<file path="src/rtl/mem_bus_master.sv">
// -----------------------------------------------------------------------------
// mem_bus_master
// MEM-stage load/store initiator. Turns a single-cycle load/store request from
// the pipeline into a req/ack transaction on the data bus, handling byte/half/
// word sizing, byte-lane steering, alignment checking and load extension, and
// stalls the pipeline until the responder acknowledges.
//
// Optional feature macro: MEM_BUS_TIMEOUT_EN
//   defined   : REQ aborts after TIMEOUT_CYCLES cycles without bus_ack,
//               completing with mem_rdata=0 and bus_err=1.
//   undefined : REQ waits indefinitely, bus_err is tied 0.
//
// Ports
//   clk, rst_n        clock (rising edge), async active-low reset
//   mem_rd, mem_wr    load / store request (store has priority)
//   mem_size          00 byte, 01 half, 10 word, 11 illegal
//   mem_signed        sign-extend byte/half loads
//   mem_addr          byte address
//   mem_wdata         right-justified store data
//   mem_rdata         extended load result, valid while done=1
//   stall             pipeline freeze
//   done              one-cycle completion pulse
//   align_err         one-cycle misaligned/illegal-size pulse
//   bus_err           one-cycle timeout pulse, coincides with done
//   bus_req           bus request, held until ack
//   bus_we            1 write, 0 read
//   bus_addr          word-aligned bus address
//   bus_be            byte enables, little-endian lanes
//   bus_wdata         lane-replicated store data
//   bus_ack           responder acknowledge (single cycle)
//   bus_rdata         read word, valid with bus_ack
// -----------------------------------------------------------------------------
module mem_bus_master #(
  parameter int unsigned TIMEOUT_CYCLES = 255
) (
  input  logic        clk,
  input  logic        rst_n,
  input  logic        mem_rd,
  input  logic        mem_wr,
  input  logic [1:0]  mem_size,
  input  logic        mem_signed,
  input  logic [31:0] mem_addr,
  input  logic [31:0] mem_wdata,
  output logic [31:0] mem_rdata,
  output logic        stall,
  output logic        done,
  output logic        align_err,
  output logic        bus_err,
  output logic        bus_req,
  output logic        bus_we,
  output logic [31:0] bus_addr,
  output logic [3:0]  bus_be,
  output logic [31:0] bus_wdata,
  input  logic        bus_ack,
  input  logic [31:0] bus_rdata
);

  typedef enum logic [1:0] {
    S_IDLE = 2'd0,
    S_REQ  = 2'd1,
    S_RESP = 2'd2
  } state_t;

  localparam logic [1:0] SZ_BYTE = 2'b00;
  localparam logic [1:0] SZ_HALF = 2'b01;
  localparam logic [1:0] SZ_WORD = 2'b10;

  state_t      r_state;
  state_t      w_next;

  logic        w_req;
  logic        w_legal;
  logic        w_start;
  logic        w_tmo;
  logic [3:0]  w_be;
  logic [31:0] w_wdata;
  logic [7:0]  w_byte;
  logic [15:0] w_half;
  logic [31:0] w_ld;

  logic [31:0] r_mem_rdata;
  logic        r_bus_err;
  logic        r_bus_we;
  logic [31:0] r_bus_addr;
  logic [3:0]  r_bus_be;
  logic [31:0] r_bus_wdata;
  logic [1:0]  r_lane;
  logic [1:0]  r_size;
  logic        r_signed;

  assign w_req   = mem_rd | mem_wr;
  assign w_start = (r_state == S_IDLE) && w_req && w_legal;

  // Alignment / size legality of the presented request
  always_comb begin
    w_legal = 1'b0;
    case (mem_size)
      SZ_BYTE: w_legal = 1'b1;
      SZ_HALF: w_legal = ~mem_addr[0];
      SZ_WORD: w_legal = (mem_addr[1:0] == 2'b00);
      default: w_legal = 1'b0;
    endcase
  end

  // Byte-lane enables and replicated store data
  always_comb begin
    w_be    = 4'b1111;
    w_wdata = mem_wdata;
    case (mem_size)
      SZ_BYTE: begin
        w_be    = 4'b0001 << mem_addr[1:0];
        w_wdata = {4{mem_wdata[7:0]}};
      end
      SZ_HALF: begin
        w_be    = 4'b0011 << {mem_addr[1], 1'b0};
        w_wdata = {2{mem_wdata[15:0]}};
      end
      default: ;
    endcase
  end

  // Lane extraction and sign/zero extension of the returned word
  always_comb begin
    w_byte = bus_rdata[7:0];
    case (r_lane)
      2'd0: w_byte = bus_rdata[7:0];
      2'd1: w_byte = bus_rdata[15:8];
      2'd2: w_byte = bus_rdata[23:16];
      2'd3: w_byte = bus_rdata[31:24];
      default: ;
    endcase
    w_half = r_lane[1] ? bus_rdata[31:16] : bus_rdata[15:0];
    case (r_size)
      SZ_BYTE: w_ld = {{24{r_signed & w_byte[7]}}, w_byte};
      SZ_HALF: w_ld = {{16{r_signed & w_half[15]}}, w_half};
      default: w_ld = bus_rdata;
    endcase
  end

`ifdef MEM_BUS_TIMEOUT_EN
  localparam int unsigned CLOG_W = $clog2(TIMEOUT_CYCLES + 1);
  localparam int unsigned CNT_W  = (CLOG_W > 8) ? CLOG_W : 8;

  logic [CNT_W-1:0] r_tmo_cnt;

  // Counts REQ cycles that pass without an acknowledge
  always_ff @(posedge clk or negedge rst_n) begin
    if (!rst_n) begin
      r_tmo_cnt <= '0;
    end else if (w_start) begin
      r_tmo_cnt <= '0;
    end else if ((r_state == S_REQ) && !bus_ack) begin
      r_tmo_cnt <= r_tmo_cnt + CNT_W'(1);
    end
  end

  // Last allowed REQ cycle without ack; an ack on that cycle still wins
  assign w_tmo = (r_state == S_REQ) && !bus_ack &&
                 (r_tmo_cnt == CNT_W'(TIMEOUT_CYCLES - 1));
`else
  logic [31:0] w_unused_tmo;
  assign w_unused_tmo = TIMEOUT_CYCLES;
  assign w_tmo        = 1'b0;
`endif

  // State register
  always_ff @(posedge clk or negedge rst_n) begin
    if (!rst_n) begin
      r_state <= S_IDLE;
    end else begin
      r_state <= w_next;
    end
  end

  // Next-state logic
  always_comb begin
    w_next = r_state;
    case (r_state)
      S_IDLE: if (w_start) w_next = S_REQ;
      S_REQ:  if (bus_ack || w_tmo) w_next = S_RESP;
      S_RESP: w_next = S_IDLE;
      default: w_next = S_IDLE;
    endcase
  end

  // State-decoded handshake outputs; align_err/stall look at the live request
  always_comb begin
    bus_req   = 1'b0;
    stall     = 1'b0;
    done      = 1'b0;
    align_err = 1'b0;
    case (r_state)
      S_IDLE: begin
        stall     = w_start;
        align_err = w_req && !w_legal;
      end
      S_REQ: begin
        bus_req = 1'b1;
        stall   = 1'b1;
      end
      S_RESP: done = 1'b1;
      default: ;
    endcase
  end

  // Bus-side request registers and load result capture
  always_ff @(posedge clk or negedge rst_n) begin
    if (!rst_n) begin
      r_mem_rdata <= '0;
      r_bus_err   <= 1'b0;
      r_bus_we    <= 1'b0;
      r_bus_addr  <= '0;
      r_bus_be    <= '0;
      r_bus_wdata <= '0;
      r_lane      <= '0;
      r_size      <= '0;
      r_signed    <= 1'b0;
    end else begin
      if (w_start) begin
        r_bus_addr  <= {mem_addr[31:2], 2'b00};
        r_bus_we    <= mem_wr;
        r_bus_be    <= w_be;
        r_bus_wdata <= w_wdata;
        r_lane      <= mem_addr[1:0];
        r_size      <= mem_size;
        r_signed    <= mem_signed;
      end
      if (r_state == S_REQ) begin
        if (bus_ack) begin
          if (!r_bus_we) r_mem_rdata <= w_ld;
        end else if (w_tmo) begin
          r_mem_rdata <= '0;
        end
      end
      // w_tmo only fires on the REQ->RESP edge, so this lines up with done
      r_bus_err <= w_tmo;
    end
  end

  assign mem_rdata = r_mem_rdata;
  assign bus_err   = r_bus_err;
  assign bus_we    = r_bus_we;
  assign bus_addr  = r_bus_addr;
  assign bus_be    = r_bus_be;
  assign bus_wdata = r_bus_wdata;

endmodule

</file>
<file path="config.mk">
export PLATFORM = asap7
export DESIGN_NAME = mem_bus_master
export DESIGN_NICKNAME = d
export VERILOG_FILES = /design/src/rtl/mem_bus_master.sv
export SDC_FILE = /design/constraint.sdc
export NUM_CORES = 1
export LEC_CHECK = 0
export ABC_AREA = 1
export BUFFER_PORTS_ARGS = -buffer_cell BUFx4_ASAP7_75t_R
export CAP_MARGIN = 40
export CELL_PAD_IN_SITES_DETAIL_PLACEMENT = 0
export CELL_PAD_IN_SITES_GLOBAL_PLACEMENT = 1
export CORE_MARGIN = 1.5
export CORE_UTILIZATION = 40
export CORNER = BC
export DETAILED_ROUTE_END_ITERATION = 6
export HOLD_SLACK_MARGIN = 2.0
export PLACE_DENSITY_LB_ADDON = 0.2
export SLEW_MARGIN = 20
export SYNTH_ARGS = -nofsm -noshare
export SYNTH_HDL_FRONTEND = slang
export SYNTH_SLANG_ARGS = --single-unit
</file>
<file path="constraint.sdc">
# times in ps, capacitances in fF
create_clock -name clk -period 430 [get_ports clk]
set_input_delay 64.5 -clock clk [delete_from_list [all_inputs] [get_ports clk]]
set_output_delay 64.5 -clock clk [all_outputs]
set_load 10 [all_outputs]
</file>
==> results of run 1 <==
==> how the worst max path moves through the flow <==
| stage | slack [ps] | startpoint | depth (start not counted) | endpoint |
|---|---|---|---|---|
| after floorplan | 157 | mem_size[0] | 7 | stall |
| after global placement | 112 | mem_size[1] | 6 | stall |
| after detailed placement | 111 | mem_size[1] | 6 | stall |
| after CTS | 112 | mem_size[1] | 6 | stall |
| after global routing | 102 | mem_size[1] | 6 | stall |
| final | 110 | mem_size[1] | 6 | stall |
==> synthesized netlist by cell type <==
cell	count
BUFx4f	1
AND3x1	3
OA211x2	8
BUFx3	6
OA21x2	28
TIEHIx1	1
BUFx2	23
AO21x1	72
AOI21x1	59
TIELOx1	1
NAND2x1	55
NOR2x2	2
INVx1	131
NAND2x2	1
BUFx6f	6
AOI221x1	2
DFFASRHQNx1	106
AND2x2	43
OAI21x1	14
AOI211x1	1
NOR2x1	99
INVx2	3
==> sequential cells by signal (all words and copies together) (netlist names) <==
signal	cells
bus_addr	30
bus_be	4
bus_wdata	32
bus_we	1
mem_rdata	32
r_lane	2
r_signed	1
r_size	2
r_state	2
==> power by group <==
part	internal, mW	switching (mW)
logic	0.504	0.887
clock network	0.0915	0.137
registers	0.572	0.101
total	1.17	1.13
==> layer usage <==
layer  up-vias  GRT usage [%]
M2        3368           17.2
M5           6           4.38
M4         152           3.78
M3         349           14.5
M7           -              0
M6           0              0
M1        2509              -
==> cell type report <==
class / instances / share of cell area [%]
sequential: 106 / 34.7
multi-input combinational: 387 / 32.1
timing repair buffer: 214 / 19.3
inverter: 134 / 5.10
tie: 109 / 4.12
tap: 108 / 2.72
clock buffer: 11 / 1.20
clock inverter: 5 / 0.793
==> kinds of logic after synthesis <==
logic type	count (synthesis)
AOI/OAI and AO/OA	184
buffers and inverters	170
DFF	106
other	2
and+or+nand+nor	203
==> cell usage in the layout (no fill, tap or decap), drive strengths merged, types with 14 or more instances in the layout <==
cell,instances
NAND2,56
OAI21,14
INV,137
OA21,28
NOR2,101
TIEHI,106
AND2,43
BUF,225
AO21,72
AOI21,59
DFFASRHQN,106
==> reports/results.ini, run 1 <==
[cells_and_area]
syn2layout_area_growth_pct=33.9
multi_input_area_um2=37.1
seq_area_um2=40.2
fillers=1259
n_antenna_cell=0
finish.utilization_pct=54.1
nets=1065
fin_cells=1074
finalInstanceArea_um2=116
drive_gt1_share_pct=32.6

[pwr]
ir_drop_v=0.00518
p_total_mw=2.29
p_per_area_nw_per_um2=19800
p_leak_nw=58.1

[detailed_routing]
ant_nets=0
drt-m2-wl_um=761
wire_per_inst_um=1.92
m3_wirelength_um=926
routed_via_density=5.94
drt-total-wl_um=2070
routed-wl-m4_um=211
drc_errors=0
num_vias=6384
first_pass_iters=4
drt_iter0_drc=125

[min_path]
min_path_type=in -> async

[clock_network]
path_clk_slew_ps=23
cts_buffers=9
cts-root-buf=BUFx4
clock_tree.buffer_depth=2
ctsHoldBuffers=0
cts_sinks=106
postCtsSetupBuffers=0
tritoncts=built
clk_latency_ps=51
cts_resized=0
h-tree-depth=3

[placed_design]
dp.cells=1056
dp_hpwl_um=1600
placed_area_um2=113
place_ws_ps=111
gp_congestion=0.542
io_buffer_count=206

[critical_path]
arrival_ps=255
rrSetupSlack_ps=151
worstPathCellList=BUFx4, NOR2x2, OAI21x1, NOR2x2, AO21x1, BUFx4
critPathLaunchType=primary input
r2r-start=r_size[1]$_DFFE_PN0P_
reg2reg_depth=8
worst_setup_path_end_kind=output port
worst_path_largest_cell_delay_ps=39
cp_max_fo=24
path_class=in -> out
cp_num_buf_inv=2
critPathSlowestCell=NOR2x2
worstPathRequired_ps=366
r2r-end=mem_rdata[18]$_DFFE_PN0P_
crit_family=simple AND/OR/NAND/NOR gates

[synth]
synth_cells=665
synth_compound_area_share_pct=22.2
synthTopCellsByArea=DFFASRHQNx1 46%, NOR2x1 10%, AOI21x1 8.0%
synth_area_um2=86.5
synth_comb_area_leader=compound AO/OA/AOI/OAI gates
synth-xor-area-share_pct=0
synth_adder_area_share_pct=0
synthSimpleGateAreaFrac_pct=20.7
yosys_warnings=1
ys_ff_latch=106
ys_seq_area_share_pct=46.5
synth_top_area_cell=DFFASRHQNx1
synth.avg_cell_area_um2=0.130
ys_types=22
synth.top_cell.area_share_pct=46.5

[sta]
max_freq_mhz=3130
setup_ws_ps=110
relSlewSlack_pct=61.5
rsz0062_at_grt=no
period_share_pct=74.3
tightest_slew_ps=123
setup_viol=0
setup_tns_ps=0
slew_violations=0
skew_ps=3.79
hold_viol=0
holdWs_ps=15.3
period_needed_ps=320

[run]
drv_cap=0

[die]
die-area_um2=313
initial_core_util_pct=40.4
core_um2=214
die_width_um=17.7
die_y_um=17.7
rows=54
boundaryPins=210

[grt]
grt_use_total_pct=8.03
grt_pass1_wl_um=3230
grt_pass1_vias=5986
gr-total-overflow=0
grt_max_degree=107

[status]
status=finished clean

(Power assumes the default switching activity.)
==> run 2, diff against run 1 <==
==> constraint.sdc (replaced) <==
# times in ps, capacitances in fF
create_clock -name clk -period 320 [get_ports clk]
set_input_delay 48 -clock clk [delete_from_list [all_inputs] [get_ports clk]]
set_output_delay 48 -clock clk [all_outputs]
set_load 10 [all_outputs]
==> run 2 against run 1 <==
  * Count of clock-buffer cells in the layout stayed put
  * Clock power rose by 32%
  * Sequential power is 34% higher
  * Setup slack lost 35 ps
  * Core utilization barely moved
  * Die area is the same
  * Hold slack worse by 5.6 ps
  * Clock skew is 0.46 ps lower
  * Sequential share of layout area barely moved
  * Final area about the same
  * First-iteration DRC count decreased by 4.8%
  * Sequential cell count did not move
==> reports/results.ini, run 2 (synthesized netlist as in run 1, its figures left out) <==
[min_path]
min_path_type=in -> async

[die]
rows=54
initial_core_util_pct=40.4
core_um2=214
boundaryPins=210
die_width_um=17.7
die_y_um=17.7
die-area_um2=313

[detailed_routing]
drt-total-wl_um=2090
num_vias=6389
drc_errors=0
ant_nets=0
routed-wl-m4_um=215
drt-m2-wl_um=761
drt_iter0_drc=119
routed_via_density=5.92
first_pass_iters=4
m3_wirelength_um=954
wire_per_inst_um=1.94

[pwr]
switchingPower_mw=1.51
p_clk_share_pct=9.8
ir_drop_v=0.00718
switching_share_pct=49.2
power_frac_seq_pct=29.4
p_leak_nw=58.2
comb_power_share_pct=60.8
p_per_area_nw_per_um2=26500
power.internal_mw=1.56

[critical_path]
critPathSlowestCell=DFFASRHQNx1
worstPathRequired_ps=272
cp_num_buf_inv=1
path_class=reg -> out
worst_path_largest_cell_delay_ps=55
worst_setup_path_end_kind=output port
critPathLaunchType=flop
crit_family=flip-flops
worstPathCellList=AND2x2, OAI21x1, NOR2x2, AO21x1, BUFx4
arrival_ps=196
cp_max_fo=5

[clock_network]
cts_resized=0
path_clk_slew_ps=24
cts_buffers=9
clk_latency_ps=50
ctsHoldBuffers=0
h-tree-depth=3
cts-root-buf=BUFx4
tritoncts=built
postCtsSetupBuffers=0
cts_sinks=106
clock_tree.buffer_depth=2

[sta]
skew_ps=3.33
setup_tns_ps=0
relSlewSlack_pct=24.6
max_freq_mhz=4090
period_needed_ps=244
period_share_pct=76.4
rsz0062_at_grt=no
slew_violations=0
tightest_slew_ps=241
hold_viol=0
setup_viol=0

[grt]
grt_max_degree=81
grt_use_total_pct=8.10
grt_pass1_vias=5997
gr-total-overflow=0
grt_pass1_wl_um=3250

[placed_design]
io_buffer_count=206
gp_congestion=0.545
dp_hpwl_um=1650

[cells_and_area]
final_common_cell=BUFx4
n_antenna_cell=0
final_cell_mix=215 x BUFx4, 131 x INVx1, 106 x DFFASRHQNx1, 106 x TIEHIx1, 99 x NOR2x1
syn2layout_area_growth_pct=33.9
nets=1070
finish.utilization_pct=54.1
drive_gt1_share_pct=33.0

[run]
drv_cap=0

[status]
status=finished clean

-- run 2: area by class of cell --
class	instances	area, µm²
timing repair buffer	219	22.5
tie	109	4.77
multi-input combinational	387	37.1
clock inverter	5	0.933
fill	1217	98.3
sequential	106	40.2
tap	108	3.15
inverter	134	5.90
clock buffer	11	1.33
-- run 2: routing by layer --
metal | share of wire [%] | global-route usage (%) | vias to the layer above
M7 | 0 | 0 | -
M6 | 0 | 0 | 0
M5 | 7.6 | 4.10 | 0
M4 | 10 | 3.78 | 150
M3 | 46 | 14.9 | 348
M2 | 36 | 17.4 | 3372
M1 | - | - | 2519
-- run 2: power groups by stage --
stage | registers, mW | clock network, mW | logic, mW
after global placement | 0.921 | 0 | 1.88
after global routing | 0.919 | 0.322 | 1.94
final | 0.904 | 0.302 | 1.87
after floorplan | 0.891 | 0 | 1.42
after detailed placement | 0.920 | 0 | 1.88
after CTS | 0.907 | 0.306 | 1.89
-- run 2: per-stage QoR --
| stage | power (mW) | setup slack [ps] | cell area [µm²] | std cells | hold WS [ps] |
|---|---|---|---|---|---|
| after floorplan | 2.31 | 80.2 | 91.2 | 772 | 31.1 |
| after global placement | 2.80 | 84.2 | 113 | 1062 | 47.6 |
| after detailed placement | 2.80 | 81.0 | 114 | 1063 | 47.7 |
| after CTS | 3.10 | 73.2 | 116 | 1079 | 9.56 |
| after global routing | 3.18 | 67.1 | 116 | 1079 | 8.20 |
| final | 3.08 | 75.6 | 116 | 1079 | 9.66 |
-- run 2: path summary, 6_finish.rpt --
| check | from | to | slack, ps | cells after the start |
|---|---|---|---|---|
| worst max register to register | r_lane[1]$_DFFE_PN0P_ | mem_rdata[19]$_DFFE_PN0P_ | 78 | 8 |
| max in group asynchronous | rst_n | bus_addr[2]$_DFFE_PN0P_ | 241 | 1 |
| worst min register to register | bus_wdata[30]$_DFFE_PN0P_ | bus_wdata[30]$_DFFE_PN0P_ | 49 | 3 |
| worst max-delay path | r_state[1]$_DFFE_PN0P_ | stall | 76 | 5 |
| worst min-delay path | rst_n | mem_rdata[14]$_DFFE_PN0P_ | 10 | 1 |
| min in group clk | mem_addr[17] | bus_addr[17]$_DFFE_PN0P_ | 12 | 2 |
==> run 3, diff against run 2 <==
--- a/config.mk
+++ b/config.mk
@@ -11,7 +11,7 @@
 export CELL_PAD_IN_SITES_DETAIL_PLACEMENT = 0
 export CELL_PAD_IN_SITES_GLOBAL_PLACEMENT = 1
 export CORE_MARGIN = 1.5
-export CORE_UTILIZATION = 40
+export CORE_UTILIZATION = 37
 export CORNER = BC
 export DETAILED_ROUTE_END_ITERATION = 6
 export HOLD_SLACK_MARGIN = 2.0
==> constraint.sdc (replaced) <==
# times in ps, capacitances in fF
create_clock -name clk -period 223 [get_ports clk]
set_input_delay 33.45 -clock clk [delete_from_list [all_inputs] [get_ports clk]]
set_output_delay 33.45 -clock clk [all_outputs]
set_load 10 [all_outputs]
==> run 3 against run 2 <==
  * Core utilization shrank 1.7 points
  * Die area rose by 6.7%
  * Clock skew grew 0.38 ps
  * Global-route usage shrank 0.23 points
  * Sequential power up 42%
  * Register-to-register slack worse by 59 ps
  * Combinational power increased by 46%
  * First-iteration DRC count increased by 3.4%
  * Final area rose by 4.1%
  * Count of clock-buffer cells in the layout unchanged
==> reports/results.ini, run 3 (synthesized netlist as in run 1, its figures left out) <==
[critical_path]
arrival_ps=181
worst_path_largest_cell_delay_ps=47
crit_family=flip-flops
r2r-end=mem_rdata[23]$_DFFE_PN0P_
worstPathRequired_ps=190
rrSetupSlack_ps=19
reg2reg_depth=6
critPathLaunchType=flop
path_class=reg -> out
critPathSlowestCell=DFFASRHQNx1
r2r-start=r_state[1]$_DFFE_PN0P_
critical_path_depth=5
cp_max_fo=2
cp_num_buf_inv=1
worst_setup_path_end_kind=output port
worstPathCellList=AND2x2, OAI21x1, NOR2x2, AO21x1, BUFx4

[cells_and_area]
drive_gt1_share_pct=37.0
final_common_cell=BUFx4
syn2layout_area_growth_pct=39.5
n_antenna_cell=0
fillers=1303
final_cell_mix=215 x BUFx4, 131 x INVx1, 106 x DFFASRHQNx1, 106 x TIEHIx1, 99 x NOR2x1
nets=1133

[sta]
setup_tns_ps=0
tightest_slew_ps=120
max_freq_mhz=4670
rsz0062_at_grt=no
setup_viol=0
period_share_pct=96.1
period_needed_ps=214
relSlewSlack_pct=62.4
skew_ps=3.71
slew_violations=0
hold_viol=0

[detailed_routing]
wire_per_inst_um=1.90
ant_nets=0
first_pass_iters=2
drc_errors=0
num_vias=6680
routed_via_density=5.83
drt-total-wl_um=2180
drt_iter0_drc=123

[placed_design]
gp_congestion=0.545
dp_hpwl_um=1700
io_buffer_count=206

[clock_network]
path_clk_slew_ps=25
cts-root-buf=BUFx4
tritoncts=built
cts_sinks=106
h-tree-depth=3
cts_buffers=9
clock_tree.buffer_depth=2
clk_latency_ps=50
cts_resized=0

[die]
rows=56
die-area_um2=334
die_y_um=18.3
core_um2=230
die_width_um=18.3
boundaryPins=210
initial_core_util_pct=37.6

[run]
drv_cap=0

[grt]
grt_use_total_pct=7.88
grt_max_degree=49
grt_pass1_vias=6373
grt_pass1_wl_um=3400
gr-total-overflow=0

[pwr]
p_total_mw=4.45
ir_drop_v=0.0107
p_leak_nw=61.1
p_per_area_nw_per_um2=36900

[status]
status=finished clean

[min_path]
min_path_type=in -> async

## run 3: cell count changes in the layout (fill, tap and decap cells not counted)
| cell | change |
|---|---|
| BUFx2 | +54 |
| BUFx3 | +10 |
| BUFx6f | -1 |
## run 3: worst max path at each step
stage | slack [ps] | to | start
2_1_floorplan | 12 | stall | mem_size[0]
3_3_place_gp | 29 | mem_rdata[23]$_DFFE_PN0P_ | r_state[0]$_DFFE_PN0P_
3_5_place_dp | 26 | mem_rdata[23]$_DFFE_PN0P_ | r_state[0]$_DFFE_PN0P_
4_1_cts | 8 | stall | r_state[1]$_DFFE_PN0P_
5_1_grt | 0.7 | align_err | r_state[1]$_DFFE_PN0P_
6_report | 9 | stall | r_state[1]$_DFFE_PN0P_
## run 3: power breakdown
part	switching (mW)	internal [mW]	total, mW
clock network	0.267	0.167	0.435
registers	0.179	1.10	1.28
logic	1.74	0.993	2.73
total	2.19	2.26	4.45
## run 3: stage by stage
stage          util (%)  instances  cell area (µm²)  hold WS (ps)  setup slack [ps]
2_1_floorplan         -        772             91.2          16.5              12.3
3_3_place_gp       49.6       1074              114          47.8              29.5
3_5_place_dp       49.6       1074              114          47.4              26.0
4_1_cts            52.4       1146              121          4.91              7.53
5_1_grt            52.4       1146              121          2.47             0.705
6_report           52.4       1146              121          3.24              8.65
## run 3: worst register-to-register path: stages, from the launching register on
cell and delay, ps:
DFFASRHQNx1 47, BUFx3 19, AND2x2 17, NAND2x1 35, INVx1 39, OA21x2 24, AOI21x1 8
## run 3: layout make-up
type	instances	area (µm²)	area share (%)
timing repair buffer	282	27.1	22.5
inverter	134	5.90	4.90
tie	109	4.77	3.95
multi-input combinational	387	37.1	30.8
clock buffer	11	1.33	1.10
sequential	106	40.2	33.3
tap	112	3.27	2.71
clock inverter	5	0.933	0.774
## run 3: repair_timing
action                     CTS  global route
hold buffers                54             0
hold endpoints to repair    80             0
setup endpoints to repair    2             0
setup buffers                2             0
## run 3: layer usage
| metal | vias up | share of wire (%) | GRT usage (%) | wire length, µm |
|---|---|---|---|---|
| M7 | - | 0 | 0 | 0 |
| M6 | 0 | 0 | 0 | 0 |
| M5 | 2 | 5.0 | 2.59 | 109 |
| M4 | 130 | 11 | 3.96 | 230 |
| M3 | 373 | 47 | 15.2 | 1020 |
| M2 | 3530 | 37 | 17.1 | 811 |
| M1 | 2645 | - | - | - |
